`src/rtl/framebuffer_cmd_sequencer.sv`:
```
// Host command sequencer for NUM_FB framebuffers: memsets are broadcast,
// commits are issued one framebuffer at a time (lowest index first) over a shared stream.
module framebuffer_cmd_sequencer #(
  parameter int NUM_FB              = 3,
  parameter int FB_SIZE_IN_PIXEL_LG = 20,
  parameter int SEL_WIDTH           = (NUM_FB > 1) ? $clog2(NUM_FB) : 1
) (
  input  logic                           aclk,
  input  logic                           resetn,
  input  logic                           s_cmd_valid,
  output logic                           s_cmd_ready,
  input  logic                           s_cmd_op,
  input  logic [NUM_FB-1:0]              s_cmd_sel,
  input  logic [FB_SIZE_IN_PIXEL_LG-1:0] s_cmd_size,
  output logic [NUM_FB-1:0]              fbApply,
  input  logic [NUM_FB-1:0]              fbApplied,
  output logic                           fbCmdCommit,
  output logic                           fbCmdMemset,
  output logic [FB_SIZE_IN_PIXEL_LG-1:0] fbCmdSize,
  output logic [SEL_WIDTH-1:0]           streamSel,
  output logic                           busy,
  output logic                           done
);

  typedef enum logic [1:0] {IDLE, ARB, ISSUE, WAIT} state_e;

  state_e                           state_q, state_d;
  logic                             op_q, op_d;
  logic [NUM_FB-1:0]                sel_q, sel_d;
  logic [NUM_FB-1:0]                target_q, target_d;
  logic [NUM_FB-1:0]                seen_q, seen_d;
  logic [FB_SIZE_IN_PIXEL_LG-1:0]   size_q, size_d;
  logic [SEL_WIDTH-1:0]             stream_sel_q, stream_sel_d;
  logic                             busy_q, busy_d;
  logic                             done_q, done_d;
  logic                             cmd_commit_q, cmd_commit_d;
  logic                             cmd_memset_q, cmd_memset_d;
  logic [NUM_FB-1:0]                rem_sel;

  function automatic logic [NUM_FB-1:0] low_onehot(input logic [NUM_FB-1:0] m);
    return m & (~m + NUM_FB'(1));
  endfunction

  function automatic logic [SEL_WIDTH-1:0] low_index(input logic [NUM_FB-1:0] m);
    logic [SEL_WIDTH-1:0] idx;
    idx = '0;
    for (int i = NUM_FB - 1; i >= 0; i--)
      if (m[i]) idx = SEL_WIDTH'(i);
    return idx;
  endfunction

  // done_q blocks acceptance so the completion pulse and a new accept never coincide
  assign s_cmd_ready = (state_q == IDLE) && !done_q;
  assign fbApply     = (state_q == ISSUE) ? target_q : '0;
  assign fbCmdCommit = cmd_commit_q;
  assign fbCmdMemset = cmd_memset_q;
  assign fbCmdSize   = size_q;
  assign streamSel   = stream_sel_q;
  assign busy        = busy_q;
  assign done        = done_q;
  assign rem_sel     = sel_q & ~target_q;

  always_comb begin
    state_d      = state_q;
    op_d         = op_q;
    sel_d        = sel_q;
    target_d     = target_q;
    seen_d       = seen_q;
    size_d       = size_q;
    stream_sel_d = stream_sel_q;
    busy_d       = busy_q;
    done_d       = 1'b0;
    cmd_commit_d = cmd_commit_q;
    cmd_memset_d = cmd_memset_q;
    case (state_q)
      IDLE: begin
        if (s_cmd_valid && s_cmd_ready) begin
          op_d   = s_cmd_op;
          sel_d  = s_cmd_sel;
          size_d = s_cmd_size;
          if (s_cmd_sel == '0) begin
            done_d = 1'b1;
          end else begin
            state_d = ARB;
            busy_d  = 1'b1;
            if (s_cmd_op) begin
              target_d     = low_onehot(s_cmd_sel);
              stream_sel_d = low_index(s_cmd_sel);
            end else begin
              target_d = s_cmd_sel;
            end
          end
        end
      end
      ARB: begin
        if ((target_q & ~fbApplied) == '0) begin
          state_d      = ISSUE;
          cmd_commit_d = op_q;
          cmd_memset_d = !op_q;
        end
      end
      ISSUE: begin
        seen_d  = '0;
        state_d = WAIT;
      end
      WAIT: begin
        seen_d = seen_q | (target_q & ~fbApplied);
        // a target must have been observed busy before its idle counts as completion
        if ((target_q & ~(seen_q & fbApplied)) == '0) begin
          if (op_q && rem_sel != '0) begin
            state_d      = ARB;
            sel_d        = rem_sel;
            target_d     = low_onehot(rem_sel);
            stream_sel_d = low_index(rem_sel);
          end else begin
            state_d      = IDLE;
            sel_d        = rem_sel;
            done_d       = 1'b1;
            busy_d       = 1'b0;
            cmd_commit_d = 1'b0;
            cmd_memset_d = 1'b0;
          end
        end
      end
      default: state_d = IDLE;
    endcase
  end

  always_ff @(posedge aclk or negedge resetn) begin
    if (!resetn) begin
      state_q      <= IDLE;
      op_q         <= 1'b0;
      sel_q        <= '0;
      target_q     <= '0;
      seen_q       <= '0;
      size_q       <= '0;
      stream_sel_q <= '0;
      busy_q       <= 1'b0;
      done_q       <= 1'b0;
      cmd_commit_q <= 1'b0;
      cmd_memset_q <= 1'b0;
    end else begin
      state_q      <= state_d;
      op_q         <= op_d;
      sel_q        <= sel_d;
      target_q     <= target_d;
      seen_q       <= seen_d;
      size_q       <= size_d;
      stream_sel_q <= stream_sel_d;
      busy_q       <= busy_d;
      done_q       <= done_d;
      cmd_commit_q <= cmd_commit_d;
      cmd_memset_q <= cmd_memset_d;
    end
  end

endmodule

```
`config.mk`:
```
export PLATFORM = asap7
export DESIGN_NAME = framebuffer_cmd_sequencer
export DESIGN_NICKNAME = d
export VERILOG_FILES = /design/src/rtl/framebuffer_cmd_sequencer.sv
export SDC_FILE = /design/constraint.sdc
export NUM_CORES = 1
export LEC_CHECK = 0
export ABC_AREA = 1
export CAP_MARGIN = 20
export CORE_AREA = 2 2 11.1 10.4
export CORNER = BC
export CTS_CLUSTER_DIAMETER = 10
export DETAILED_ROUTE_END_ITERATION = 12
export DIE_AREA = 0 0 13.1 12.4
export DONT_BUFFER_PORTS = 1
export GPL_TIMING_DRIVEN = 0
export HOLD_SLACK_MARGIN = 12.0
export PLACE_DENSITY = 0.59
export SLEW_MARGIN = 30
export SYNTH_ARGS = -nofsm -noshare
export SYNTH_HDL_FRONTEND = slang
export SYNTH_SLANG_ARGS = --single-unit
```
`constraint.sdc`:
```
# times in ps, capacitances in fF
create_clock -name aclk -period 230 [get_ports aclk]
set_clock_uncertainty 20 [all_clocks]
set_input_delay 46 -clock aclk [delete_from_list [all_inputs] [get_ports aclk]]
set_output_delay 46 -clock aclk [all_outputs]
set_load 2 [all_outputs]
```
==> flow_summary.rst, run 1 <==
.. list-table::
   :header-rows: 1

   * - Metric
     - Value
   * - GRT Residual Overflow
     - 0
   * - Timing-limited maximum frequency
     - 4.399 GHz
   * - Worst skew pair latency
     - 39 ps
   * - Count of input and output buffers
     - 0
   * - Setup crit end kind
     - primary output
   * - Clock transition at the registers of the reported paths
     - 27 ps
   * - Setup TNS Final
     - 0 ps
   * - Critical path cell sequence
     - BUFx6f, NAND2x2, NOR2x2, BUFx4f
   * - Number of DRC markers in iteration 0
     - 46
   * - Overall routing resource usage
     - 5.335%
   * - Critical register-to-register path startpoint
     - state_q[1]
   * - Count of final max-slew check failures
     - 0
   * - Clock tree from TritonCTS
     - done
   * - Number of global-route vias before repair
     - 2244
   * - Number of warnings printed during yosys synthesis
     - 1
   * - Maximum number of pins on one net before global-route repair
     - 39
   * - GR Layer Usage M2
     - around an eighth
   * - Data arrival time of the worst path
     - around 160 ps
   * - # H-tree levels
     - 2
   * - Max clock buf depth
     - 2
   * - Required time of the critical path
     - 164 ps
   * - Delay of the slowest cell on the worst path
     - ~46 ps
   * - Fraction of layout cells with a size suffix above 1
     - 29.46%
   * - Half-perimeter wire length after placement
     - 541.9 um
   * - Cell row count
     - 30
   * - Via count
     - 2334
   * - Number of synthesized register bits
     - 38
   * - Setup crit start kind
     - register
   * - Critical path fanouts, max
     - 10
   * - Routed length on M3
     - 311 um
   * - M4 Resource Use GR
     - 2.416%
   * - Standby leakage power
     - 18.94 nW
   * - Overall power consumption
     - around 0.0014 W
   * - Proportion of synthesized chip area in sequential cells
     - 44.89%
   * - Register-to-register path setup slack
     - 10 ps
   * - Worst-margin pin slew
     - approximately 130 ps
   * - Worst r2r path cells
     - 7
   * - Core Area
     - 73.05 um2
   * - First-pass iteration count of the detailed router
     - 3
   * - Commonest cells after routing, fill and taps aside
     - 62 x BUFx2, 38 x INVx1, 38 x DFFASRHQNx1, 38 x TIEHIx1, 35 x AO21x1
   * - Endpoint of the worst register-to-register path
     - fbCmdMemset
   * - Global-route wire length before repair
     - between 1 and 1.5 mm
   * - Vias per Instance
     - approximately 5.9
   * - ANT cells
     - 0
   * - Fin. Hold Viols
     - 0
   * - Routability congestion estimate
     - 0.5160
   * - CP max-delay cell
     - DFFASRHQNx1
   * - Worst min path class
     - in2async
   * - WS Path Type
     - reg2out
   * - WL final
     - 703 um
   * - Result of the run
     - finished clean
   * - Netlist cell types
     - 20
   * - Time the final worst path needs with I/O delays and setup
     - 227.3 ps
   * - Post-route ant nets
     - 0
   * - GR Util M3
     - 10.13%
   * - Root buf cell
     - BUFx2
   * - Synthesized area
     - 32.09 um2
   * - Die outline height
     - 12.40 um
   * - Num Clock Sinks
     - 38
   * - Count of max-cap constraint violations
     - 0
   * - Area Overhead vs Synth
     - 24.85%
   * - Count of endpoints failing setup in the final report
     - 0
   * - Num ports
     - 60
   * - Fraction of the cycle the final worst path needs
     - between 90% and 100%
   * - Total M4 wirelength after detailed routing
     - roughly 84 um
   * - Wire per inst
     - 1.775 um
   * - Leading cell type in the layout, fill and taps excluded
     - BUFx2
   * - Mean instance size in the synthesized netlist
     - 0.1343 um2
   * - Finished Layout Cells
     - 396
   * - Post-route M2 wirelength
     - roughly 270 um
   * - Power density over cell area
     - 35280 mW/mm2
   * - Die W
     - roughly 13 um
   * - Total number of nets in the final design
     - ~370
   * - Total CTS buffers
     - 5
   * - Detailed-route DRC error count
     - 0
   * - Die Area
     - 162.4 um2
   * - Worst slew slack as a fraction of its limit
     - 60.37%
   * - Gate count of the mapped netlist
     - 239
   * - Highest-utilization routing layer at the global route stage
     - M2
   * - Initial core utilization
     - 43.93%
   * - Maximum resistive drop on vdd
     - between 7000 and 8000 uV
   * - Setup repair after global routing missed its margin
     - true
   * - Placed insts
     - 336
==> layout make-up <==
class / count / area [um2]
buffer: 8 / 0.6998
clock buffer: 6 / 0.5395
clock inverter: 2 / 0.1458
fill: 421 / 32.98
inverter: 48 / 2.245
multi-input combinational: 144 / 14.81
sequential: 38 / 14.41
tap: 60 / 1.750
tie: 38 / 1.662
timing repair buffer: 52 / 3.805
==> critical path: cells and delay by family, from the launching register on <==
kind / cells / cell delay [ps]
buffers and inverters: 2 / 40
flip-flops: 1 / 46
AND/OR/NAND/NOR: 2 / 33
==> worst max-delay path by stage <==
stage / from / to / slack [ps]
6_report: state_q[0] / s_cmd_ready / 3
5_1_grt: state_q[0] / s_cmd_ready / -4
4_1_cts: state_q[0] / s_cmd_ready / 0.8
3_5_place_dp: state_q[1] / target_q[2] / 15
3_3_place_gp: state_q[1] / target_q[0] / 15
2_1_floorplan: state_q[1] / fbCmdCommit / 28
==> registers in the layout (all words and copies together) (netlist names) <==
name and cells:
busy 1, done 1, fbCmdCommit 1, fbCmdMemset 1, fbCmdSize 20, op_q 1
seen_q 3, sel_q 3, state_q 2, streamSel 2, target_q 3
==> synthesized netlist by cell type <==
cell type / number / area share, %
AND2x2: 5 / 1.4
AOI21x1: 5 / 1.8
INVx2: 9 / 1.6
AO32x1: 2 / 0.73
AO21x1: 35 / 9.5
TIEHIx1: 1 / 0.14
OAI21x1: 11 / 4.0
AOI22x1: 1 / 0.45
NAND2x1: 15 / 4.1
NAND3x1: 10 / 5.0
INVx1: 39 / 5.3
NOR2x2: 3 / 1.4
BUFx6f: 1 / 0.45
NAND2x2: 8 / 3.6
NOR2x1: 22 / 6.0
DFFASRHQNx1: 38 / 45
NOR3x1: 2 / 1.0
AND3x1: 21 / 5.7
OA21x2: 4 / 1.3
BUFx2: 7 / 1.6
==> what timing repair did <==
item                       4_1_cts  5_1_grt
pin swaps                        0        1
setup endpoints to repair        4        4
setup buffers                    1        0
hold endpoints to repair        68        0
resized for setup                2        2
gates cloned                     0        0
hold buffers                    51        0
==> cells by family (layout without fill, tap and decap cells) <==
group	Yosys count	after routing	synth area share, %
and+or+nand+nor	86	86	28.17
DFF	38	38	44.89
AOI/OAI and AO/OA	58	58	17.81
buffers and inverters	56	116	8.996
other	1	38	0.1363
==> per-stage QoR <==
step / hold slack, ps / cell area, um2 / worst slack, ps / util [%]
3_5_place_dp: 10.41 / 35.46 / 14.70 / 48.54
2_1_floorplan: 9.097 / 33.71 / 27.68 / -
4_1_cts: 12.82 / 40.02 / 0.7530 / 54.79
3_3_place_gp: 10.62 / 35.46 / 15.14 / 48.54
6_report: 11.98 / 40.07 / 2.666 / 54.85
5_1_grt: 12.82 / 40.07 / -4.074 / 54.85
==> report_power, final <==
group | leakage, nW | internal, W | switching [W]
combinational | 14.2 | 0.000296 | 0.000523
clock | 0.468 | 0.0000539 | 0.0000864
sequential | 4.26 | 0.000392 | 0.0000618
==> metal layers <==
metal | vias to the layer above | share of wire (%)
M1 | 909 | -
M2 | 1252 | 38
M3 | 140 | 44
M4 | 33 | 12
M5 | 0 | 5.1
M6 | 0 | 0
M7 | - | 0
Note: power is estimated with default switching activity, not from simulation.
==> inputs of run 2 (changes only) <==
--- a/config.mk
+++ b/config.mk
@@ -9,6 +9,7 @@
 export CAP_MARGIN = 20
 export CORE_AREA = 2 2 11.1 10.4
 export CORNER = BC
+export CTS_BUF_LIST = BUFx4_ASAP7_75t_R BUFx8_ASAP7_75t_R
 export CTS_CLUSTER_DIAMETER = 10
 export DETAILED_ROUTE_END_ITERATION = 12
 export DIE_AREA = 0 0 13.1 12.4
==> run 2 against run 1 <==
Worst hold slack worse by 0.24 ps. Cell count stayed put. Clock power is 16% higher. First-iteration DRC count is 8.7% lower. Die area stayed put. Routed wire length is 0.28% higher. Via count is 1.2% higher. Sequential cell count stayed put. Sequential share of layout area is 0.13 points lower. Non-clock buffer count stayed put. Fmax is 0.12% lower. Global-route usage stayed put. Critical path type unchanged. Largest cell class unchanged. Highest routed layer unchanged.
==> flow_summary.rst, run 2 (synthesis results as in run 1) <==
.. list-table::
   :header-rows: 1

   * - Metric
     - Value
   * - WL final
     - roughly 710 um
   * - Core Area
     - 73.05 um2
   * - ANT cells
     - 0
   * - Total M4 wirelength after detailed routing
     - approximately 90 um
   * - Count of endpoints failing setup in the final report
     - 0
   * - Endpoint of the worst register-to-register path
     - fbCmdMemset
   * - Top metal layer carrying routed signals
     - M5
   * - Setup crit start kind
     - register
   * - Via count
     - 2363
   * - CP max-delay cell
     - DFFASRHQNx1
   * - Required time of the critical path
     - 164 ps
   * - Critical path cell sequence
     - BUFx6f, NAND2x2, NOR2x2, BUFx4f
   * - Stages on worst setup path
     - 4
   * - Worst slew slack as a fraction of its limit
     - between 60% and 70%
   * - WS Path Type
     - reg2out
   * - Standby leakage power
     - 19.10 nW
   * - Time the final worst path needs with I/O delays and setup
     - ~230 ps
   * - Worst min path class
     - in2async
   * - Initial core utilization
     - a little over two fifths
   * - Count of final max-slew check failures
     - 0
   * - Number of global-route vias before repair
     - around 2200
   * - Total number of nets in the final design
     - 365
   * - Setup WS pre-CTS
     - approximately 15 ps
   * - First-pass iteration count of the detailed router
     - 2
   * - Worst skew pair latency
     - 42 ps
   * - Fraction of the cycle the final worst path needs
     - 98.96%
   * - GRT Residual Overflow
     - 0
   * - Die W
     - 13.10 um
   * - Critical register-to-register path startpoint
     - state_q[1]
   * - Count of input and output buffers
     - 0
   * - Die outline height
     - 12.40 um
   * - Number of DRC markers in iteration 0
     - 42
   * - Worst r2r path cells
     - 7
   * - Routed length on M3
     - 313 um
   * - Num Clock Sinks
     - 38
   * - Top delay family on crit path
     - flip-flops
   * - Fin. Hold Viols
     - 0
   * - Buffers & Inverters on Critical Path
     - 2
   * - Clock transition at the registers of the reported paths
     - 18 ps
   * - Critical path fanouts, max
     - 10
   * - Maximum resistive drop on vdd
     - 7871 uV
   * - Post-route M2 wirelength
     - 264 um
   * - Final setup margin
     - 2.401 ps
   * - Fraction of layout cells with a size suffix above 1
     - 29.46%
   * - Setup crit end kind
     - primary output
   * - Overall routing resource usage
     - 5.335%
   * - Area Overhead vs Synth
     - 25.30%
   * - Maximum number of pins on one net before global-route repair
     - 39
   * - Die Area
     - 162.4 um2
   * - Routability congestion estimate
     - 0.5160
   * - Num ports
     - 60
   * - Timing-limited maximum frequency
     - 4.394 GHz
   * - Count of max-cap constraint violations
     - 0
   * - Number of flip-flops in the largest register
     - 20
   * - Worst-case hold slack
     - 11.74 ps
   * - Power density over cell area
     - roughly 36000 mW/mm2
   * - Global-route wire length before repair
     - approximately 1.1 mm
   * - Leading cell type in the layout, fill and taps excluded
     - BUFx2
   * - Result of the run
     - finished clean
   * - Commonest cells after routing, fill and taps aside
     - 57 x BUFx2, 38 x INVx1, 38 x DFFASRHQNx1, 38 x TIEHIx1, 35 x AO21x1
   * - Delay of the slowest cell on the worst path
     - 44 ps
   * - Setup repair after global routing missed its margin
     - true
   * - Worst-margin pin slew
     - 126.7 ps
   * - Vias per Instance
     - 5.967
   * - Register-to-register path setup slack
     - 8 ps
   * - Wire per inst
     - 1.780 um
   * - Root buf cell
     - BUFx4
   * - Detailed-route DRC error count
     - 0
   * - Max clock buf depth
     - 2
   * - Half-perimeter wire length after placement
     - 541.9 um
   * - # H-tree levels
     - 2
   * - Cell row count
     - 30
   * - Data arrival time of the worst path
     - 162 ps
   * - Clock tree from TritonCTS
     - done
   * - Post-route ant nets
     - 0
   * - Total CTS buffers
     - 5
## run 2: cell count changes in the layout (fill, tap and decap cells not counted)
cell | before | now
BUFx4 | 0 | 5
BUFx2 | 62 | 57
## run 2: area by class of cell
class,instances,area [um2]
plain buffers,8,0.6998
clock buffers,6,0.6853
clock inverters,2,0.1458
fillers,422,32.83
inverters,48,2.245
multi-input cells,144,14.81
flip-flops and latches,38,14.41
well taps,60,1.750
tie cells,38,1.662
repair buffers,52,3.805
## run 2: where the power goes
group | total, W | switching (W) | internal (W)
combinational | 0.000819 | 0.000523 | 0.000296
clock | 0.000163 | 0.0000867 | 0.0000762
sequential | 0.000456 | 0.0000620 | 0.000394
total | 0.00144 | 0.000671 | 0.000766
## run 2: what timing repair did
item                                    4_1_cts  5_1_grt
resized for setup                             2        2
endpoints found under the setup margin        4        4
setup buffers                                 1        0
hold endpoints to repair                     68        0
hold buffers                                 51        0
## run 2: metrics by stage
stage	TNS [ps]	instances	power (W)	util, %	area [um2]
2_1_floorplan	0	276	0.001162	-	33.71
5_1_grt	-3.002	396	0.001499	55.05	40.21
3_3_place_gp	0	336	0.001235	48.54	35.46
3_5_place_dp	0	336	0.001240	48.54	35.46
6_report	0	396	0.001438	55.05	40.21
4_1_cts	0	396	0.001448	54.99	40.17
## run 2: worst max path at each step
stage / startpoint / end / slack, ps
4_1_cts: state_q[0] / s_cmd_ready / 0.6
2_1_floorplan: state_q[1] / fbCmdCommit / 28
6_report: state_q[0] / s_cmd_ready / 2
3_3_place_gp: state_q[1] / target_q[0] / 15
5_1_grt: state_q[0] / s_cmd_ready / -3
3_5_place_dp: state_q[1] / target_q[2] / 15
## run 2: metal layers
layer	up-vias	GRT usage, %
M7	-	0
M1	909	-
M5	0	1.773
M4	35	2.416
M3	160	10.13
M2	1259	11.86
M6	0	0
==> inputs of run 3 (changes only) <==
--- a/config.mk
+++ b/config.mk
@@ -7,16 +7,17 @@
 export LEC_CHECK = 0
 export ABC_AREA = 1
 export CAP_MARGIN = 20
-export CORE_AREA = 2 2 11.1 10.4
+export CORE_AREA = 0.5 0.5 9.6 8.9
 export CORNER = BC
 export CTS_BUF_LIST = BUFx4_ASAP7_75t_R BUFx8_ASAP7_75t_R
 export CTS_CLUSTER_DIAMETER = 10
 export DETAILED_ROUTE_END_ITERATION = 12
-export DIE_AREA = 0 0 13.1 12.4
+export DIE_AREA = 0 0 10.1 9.4
 export DONT_BUFFER_PORTS = 1
 export GPL_TIMING_DRIVEN = 0
 export HOLD_SLACK_MARGIN = 12.0
 export PLACE_DENSITY = 0.59
+export SKIP_CTS_REPAIR_TIMING = 1
 export SLEW_MARGIN = 30
 export SYNTH_ARGS = -nofsm -noshare
 export SYNTH_HDL_FRONTEND = slang
==> run 3 against run 2 <==
Clock power barely moved. Combinational power rose by 1%. Die area fell by 42%. Via count fell by 1.1%. Critical path depth fell by 1. Clock-buffer cell count did not move. Utilization rose by 0.36 points. Sequential power fell by 0.9%. Critical endpoint is now fbApply[0]. First-iteration DRC count fell by 26%.
==> flow_summary.rst, run 3 (synthesis results as in run 1) <==
.. list-table::
   :header-rows: 1

   * - Metric
     - Value
   * - Count of input and output buffers
     - 0
   * - Max clock buf depth
     - 2
   * - Global-route wire length before repair
     - 898 um
   * - Proportion of power drawn by flip-flops and latches
     - 31.4%
   * - Num ports
     - 60
   * - Root buf cell
     - BUFx4
   * - Clock tree from TritonCTS
     - done
   * - Required time of the critical path
     - between 150 and 200 ps
   * - Count of max-cap constraint violations
     - 0
   * - Critical path fanouts, max
     - 6
   * - Worst r2r path cells
     - 8
   * - Maximum resistive drop on vdd
     - 7782 uV
   * - Data arrival time of the worst path
     - about 160 ps
   * - Leading cell type in the layout, fill and taps excluded
     - BUFx2
   * - Final design utilization
     - 55.41%
   * - Fin. Hold Viols
     - 0
   * - Combinational power share
     - 57.3%
   * - Core Area
     - 73.05 um2
   * - Worst slew slack as a fraction of its limit
     - 59.63%
   * - Cell row count
     - 30
   * - Number of global-route vias before repair
     - 1965
   * - Area Overhead vs Synth
     - 26.12%
   * - Number of DRC markers in iteration 0
     - 31
   * - Vias per Instance
     - 5.845
   * - Half-perimeter wire length after placement
     - 434.2 um
   * - WS Path Type
     - reg2out
   * - # H-tree levels
     - 2
   * - Setup crit end kind
     - primary output
   * - Clock transition at the registers of the reported paths
     - 18 ps
   * - Initial core utilization
     - a little over two fifths
   * - Critical path cell sequence
     - INVx1, NAND2x1, NOR2x1
   * - Register-to-register path setup slack
     - 7 ps
   * - Total CTS buffers
     - 5
   * - Worst-margin pin slew
     - 129.2 ps
   * - Delay of the slowest cell on the worst path
     - about 48 ps
   * - ANT cells
     - 0
   * - Routability congestion estimate
     - 0.5234
   * - Setup TNS Final
     - 0 ps
   * - Number of flip-flops in the largest register
     - 20
   * - Critical register-to-register path startpoint
     - state_q[1]
   * - CP max-delay cell
     - DFFASRHQNx1
   * - Area of placed instances
     - 35.46 um2
   * - Maximum number of pins on one net before global-route repair
     - 39
   * - End of the critical path
     - fbApply[0]
   * - Fraction of layout cells with a size suffix above 1
     - 29.71%
   * - Endpoint of the worst register-to-register path
     - fbCmdMemset
   * - Worst min path class
     - in2reg
   * - First-pass iteration count of the detailed router
     - 3
   * - Share of total power consumed by net switching
     - 46.36%
   * - Total number of nets in the final design
     - 369
   * - WL final
     - 620 um
   * - Timing-limited maximum frequency
     - 4.465 GHz
   * - Setup crit start kind
     - register
   * - Detailed-route DRC error count
     - 0
   * - Die Area
     - 94.94 um2
   * - Result of the run
     - finished clean
   * - Overall routing resource usage
     - 7.574%
   * - Source of the critical timing path
     - state_q[1]
   * - Worst skew pair latency
     - 42 ps
   * - Post-route M2 wirelength
     - 240 um
   * - Fraction of the cycle the final worst path needs
     - between 90 and 100%
   * - Time the final worst path needs with I/O delays and setup
     - 224.0 ps
   * - Num Clock Sinks
     - 38
   * - Die W
     - 10.10 um
   * - Count of final max-slew check failures
     - 0
   * - Internal Dissipation
     - 0.0007735 W
   * - Routed length on M3
     - 297 um
   * - Total M4 wirelength after detailed routing
     - 66 um
   * - Share of power burned in the clock network
     - a little under an eighth
   * - Total net switching power
     - approximately 0.00067 W
   * - Post-route ant nets
     - 0
   * - Top metal layer carrying routed signals
     - M5
   * - Die outline height
     - around 9.4 um
   * - Wire per inst
     - 1.550 um
   * - Power density over cell area
     - 35630 mW/mm2
   * - Count of endpoints failing setup in the final report
     - 0
   * - Via count
     - 2338
   * - Final std cell area, no fill
     - 40.47 um2
   * - Standby leakage power
     - between 15 and 20 nW
   * - Commonest cells after routing, fill and taps aside
     - 58 x BUFx2, 39 x INVx1, 38 x DFFASRHQNx1, 38 x TIEHIx1, 35 x AO21x1
   * - GRT Residual Overflow
     - 0
## run 3: metal layers
layer  up-vias  track usage [%]
M1         917                -
M2        1263            18.27
M3         127            13.68
M4          31            2.841
M5           0            2.609
M6           0                0
M7           -                0
## run 3: cell type report
class	count	area, um2
fill	410	32.57
multi-input combinational	144	14.76
sequential	38	14.41
timing repair buffer	56	4.141
inverter	48	2.231
tap	60	1.750
tie	38	1.662
buffer	8	0.6998
clock buffer	6	0.6853
clock inverter	2	0.1458
## run 3: worst min path at each step
stage                      start  slack [ps]           end  cells after the start
finish              s_cmd_sel[1]          12   target_q[1]                      4
global route        s_cmd_sel[1]          13   target_q[1]                      4
CTS                       resetn         -36      sel_q[1]                      0
detailed placement        resetn          10  streamSel[0]                      0
global placement          resetn          10          busy                      0
floorplan                 resetn           9          busy                      0
## run 3: critical path, delay by kind of cell, from the launching register on
family / cells / cell delay (ps)
flip-flops: 1 / 48
buffers and inverters: 1 / 21
AND/OR/NAND/NOR: 2 / 46
## run 3: power by group through the flow
stage / clock network [W] / registers (W) / logic, W
after CTS: 0.000168 / 0.000458 / 0.000769
after detailed placement: 0 / 0.000464 / 0.000767
after global routing: 0.000173 / 0.000457 / 0.000865
after global placement: 0 / 0.000464 / 0.000762
after floorplan: 0 / 0.000458 / 0.000704
final: 0.000163 / 0.000452 / 0.000827
## run 3: metrics by stage
step	hold slack, ps	power, W	setup slack [ps]	cells
after floorplan	9.097	0.001162	27.68	276
final	12.36	0.001442	6.014	400
after global routing	12.83	0.001495	-0.4154	400
after detailed placement	9.913	0.001231	13.91	336
after CTS	-36.35	0.001395	-23.06	344
after global placement	10.07	0.001227	15.18	336
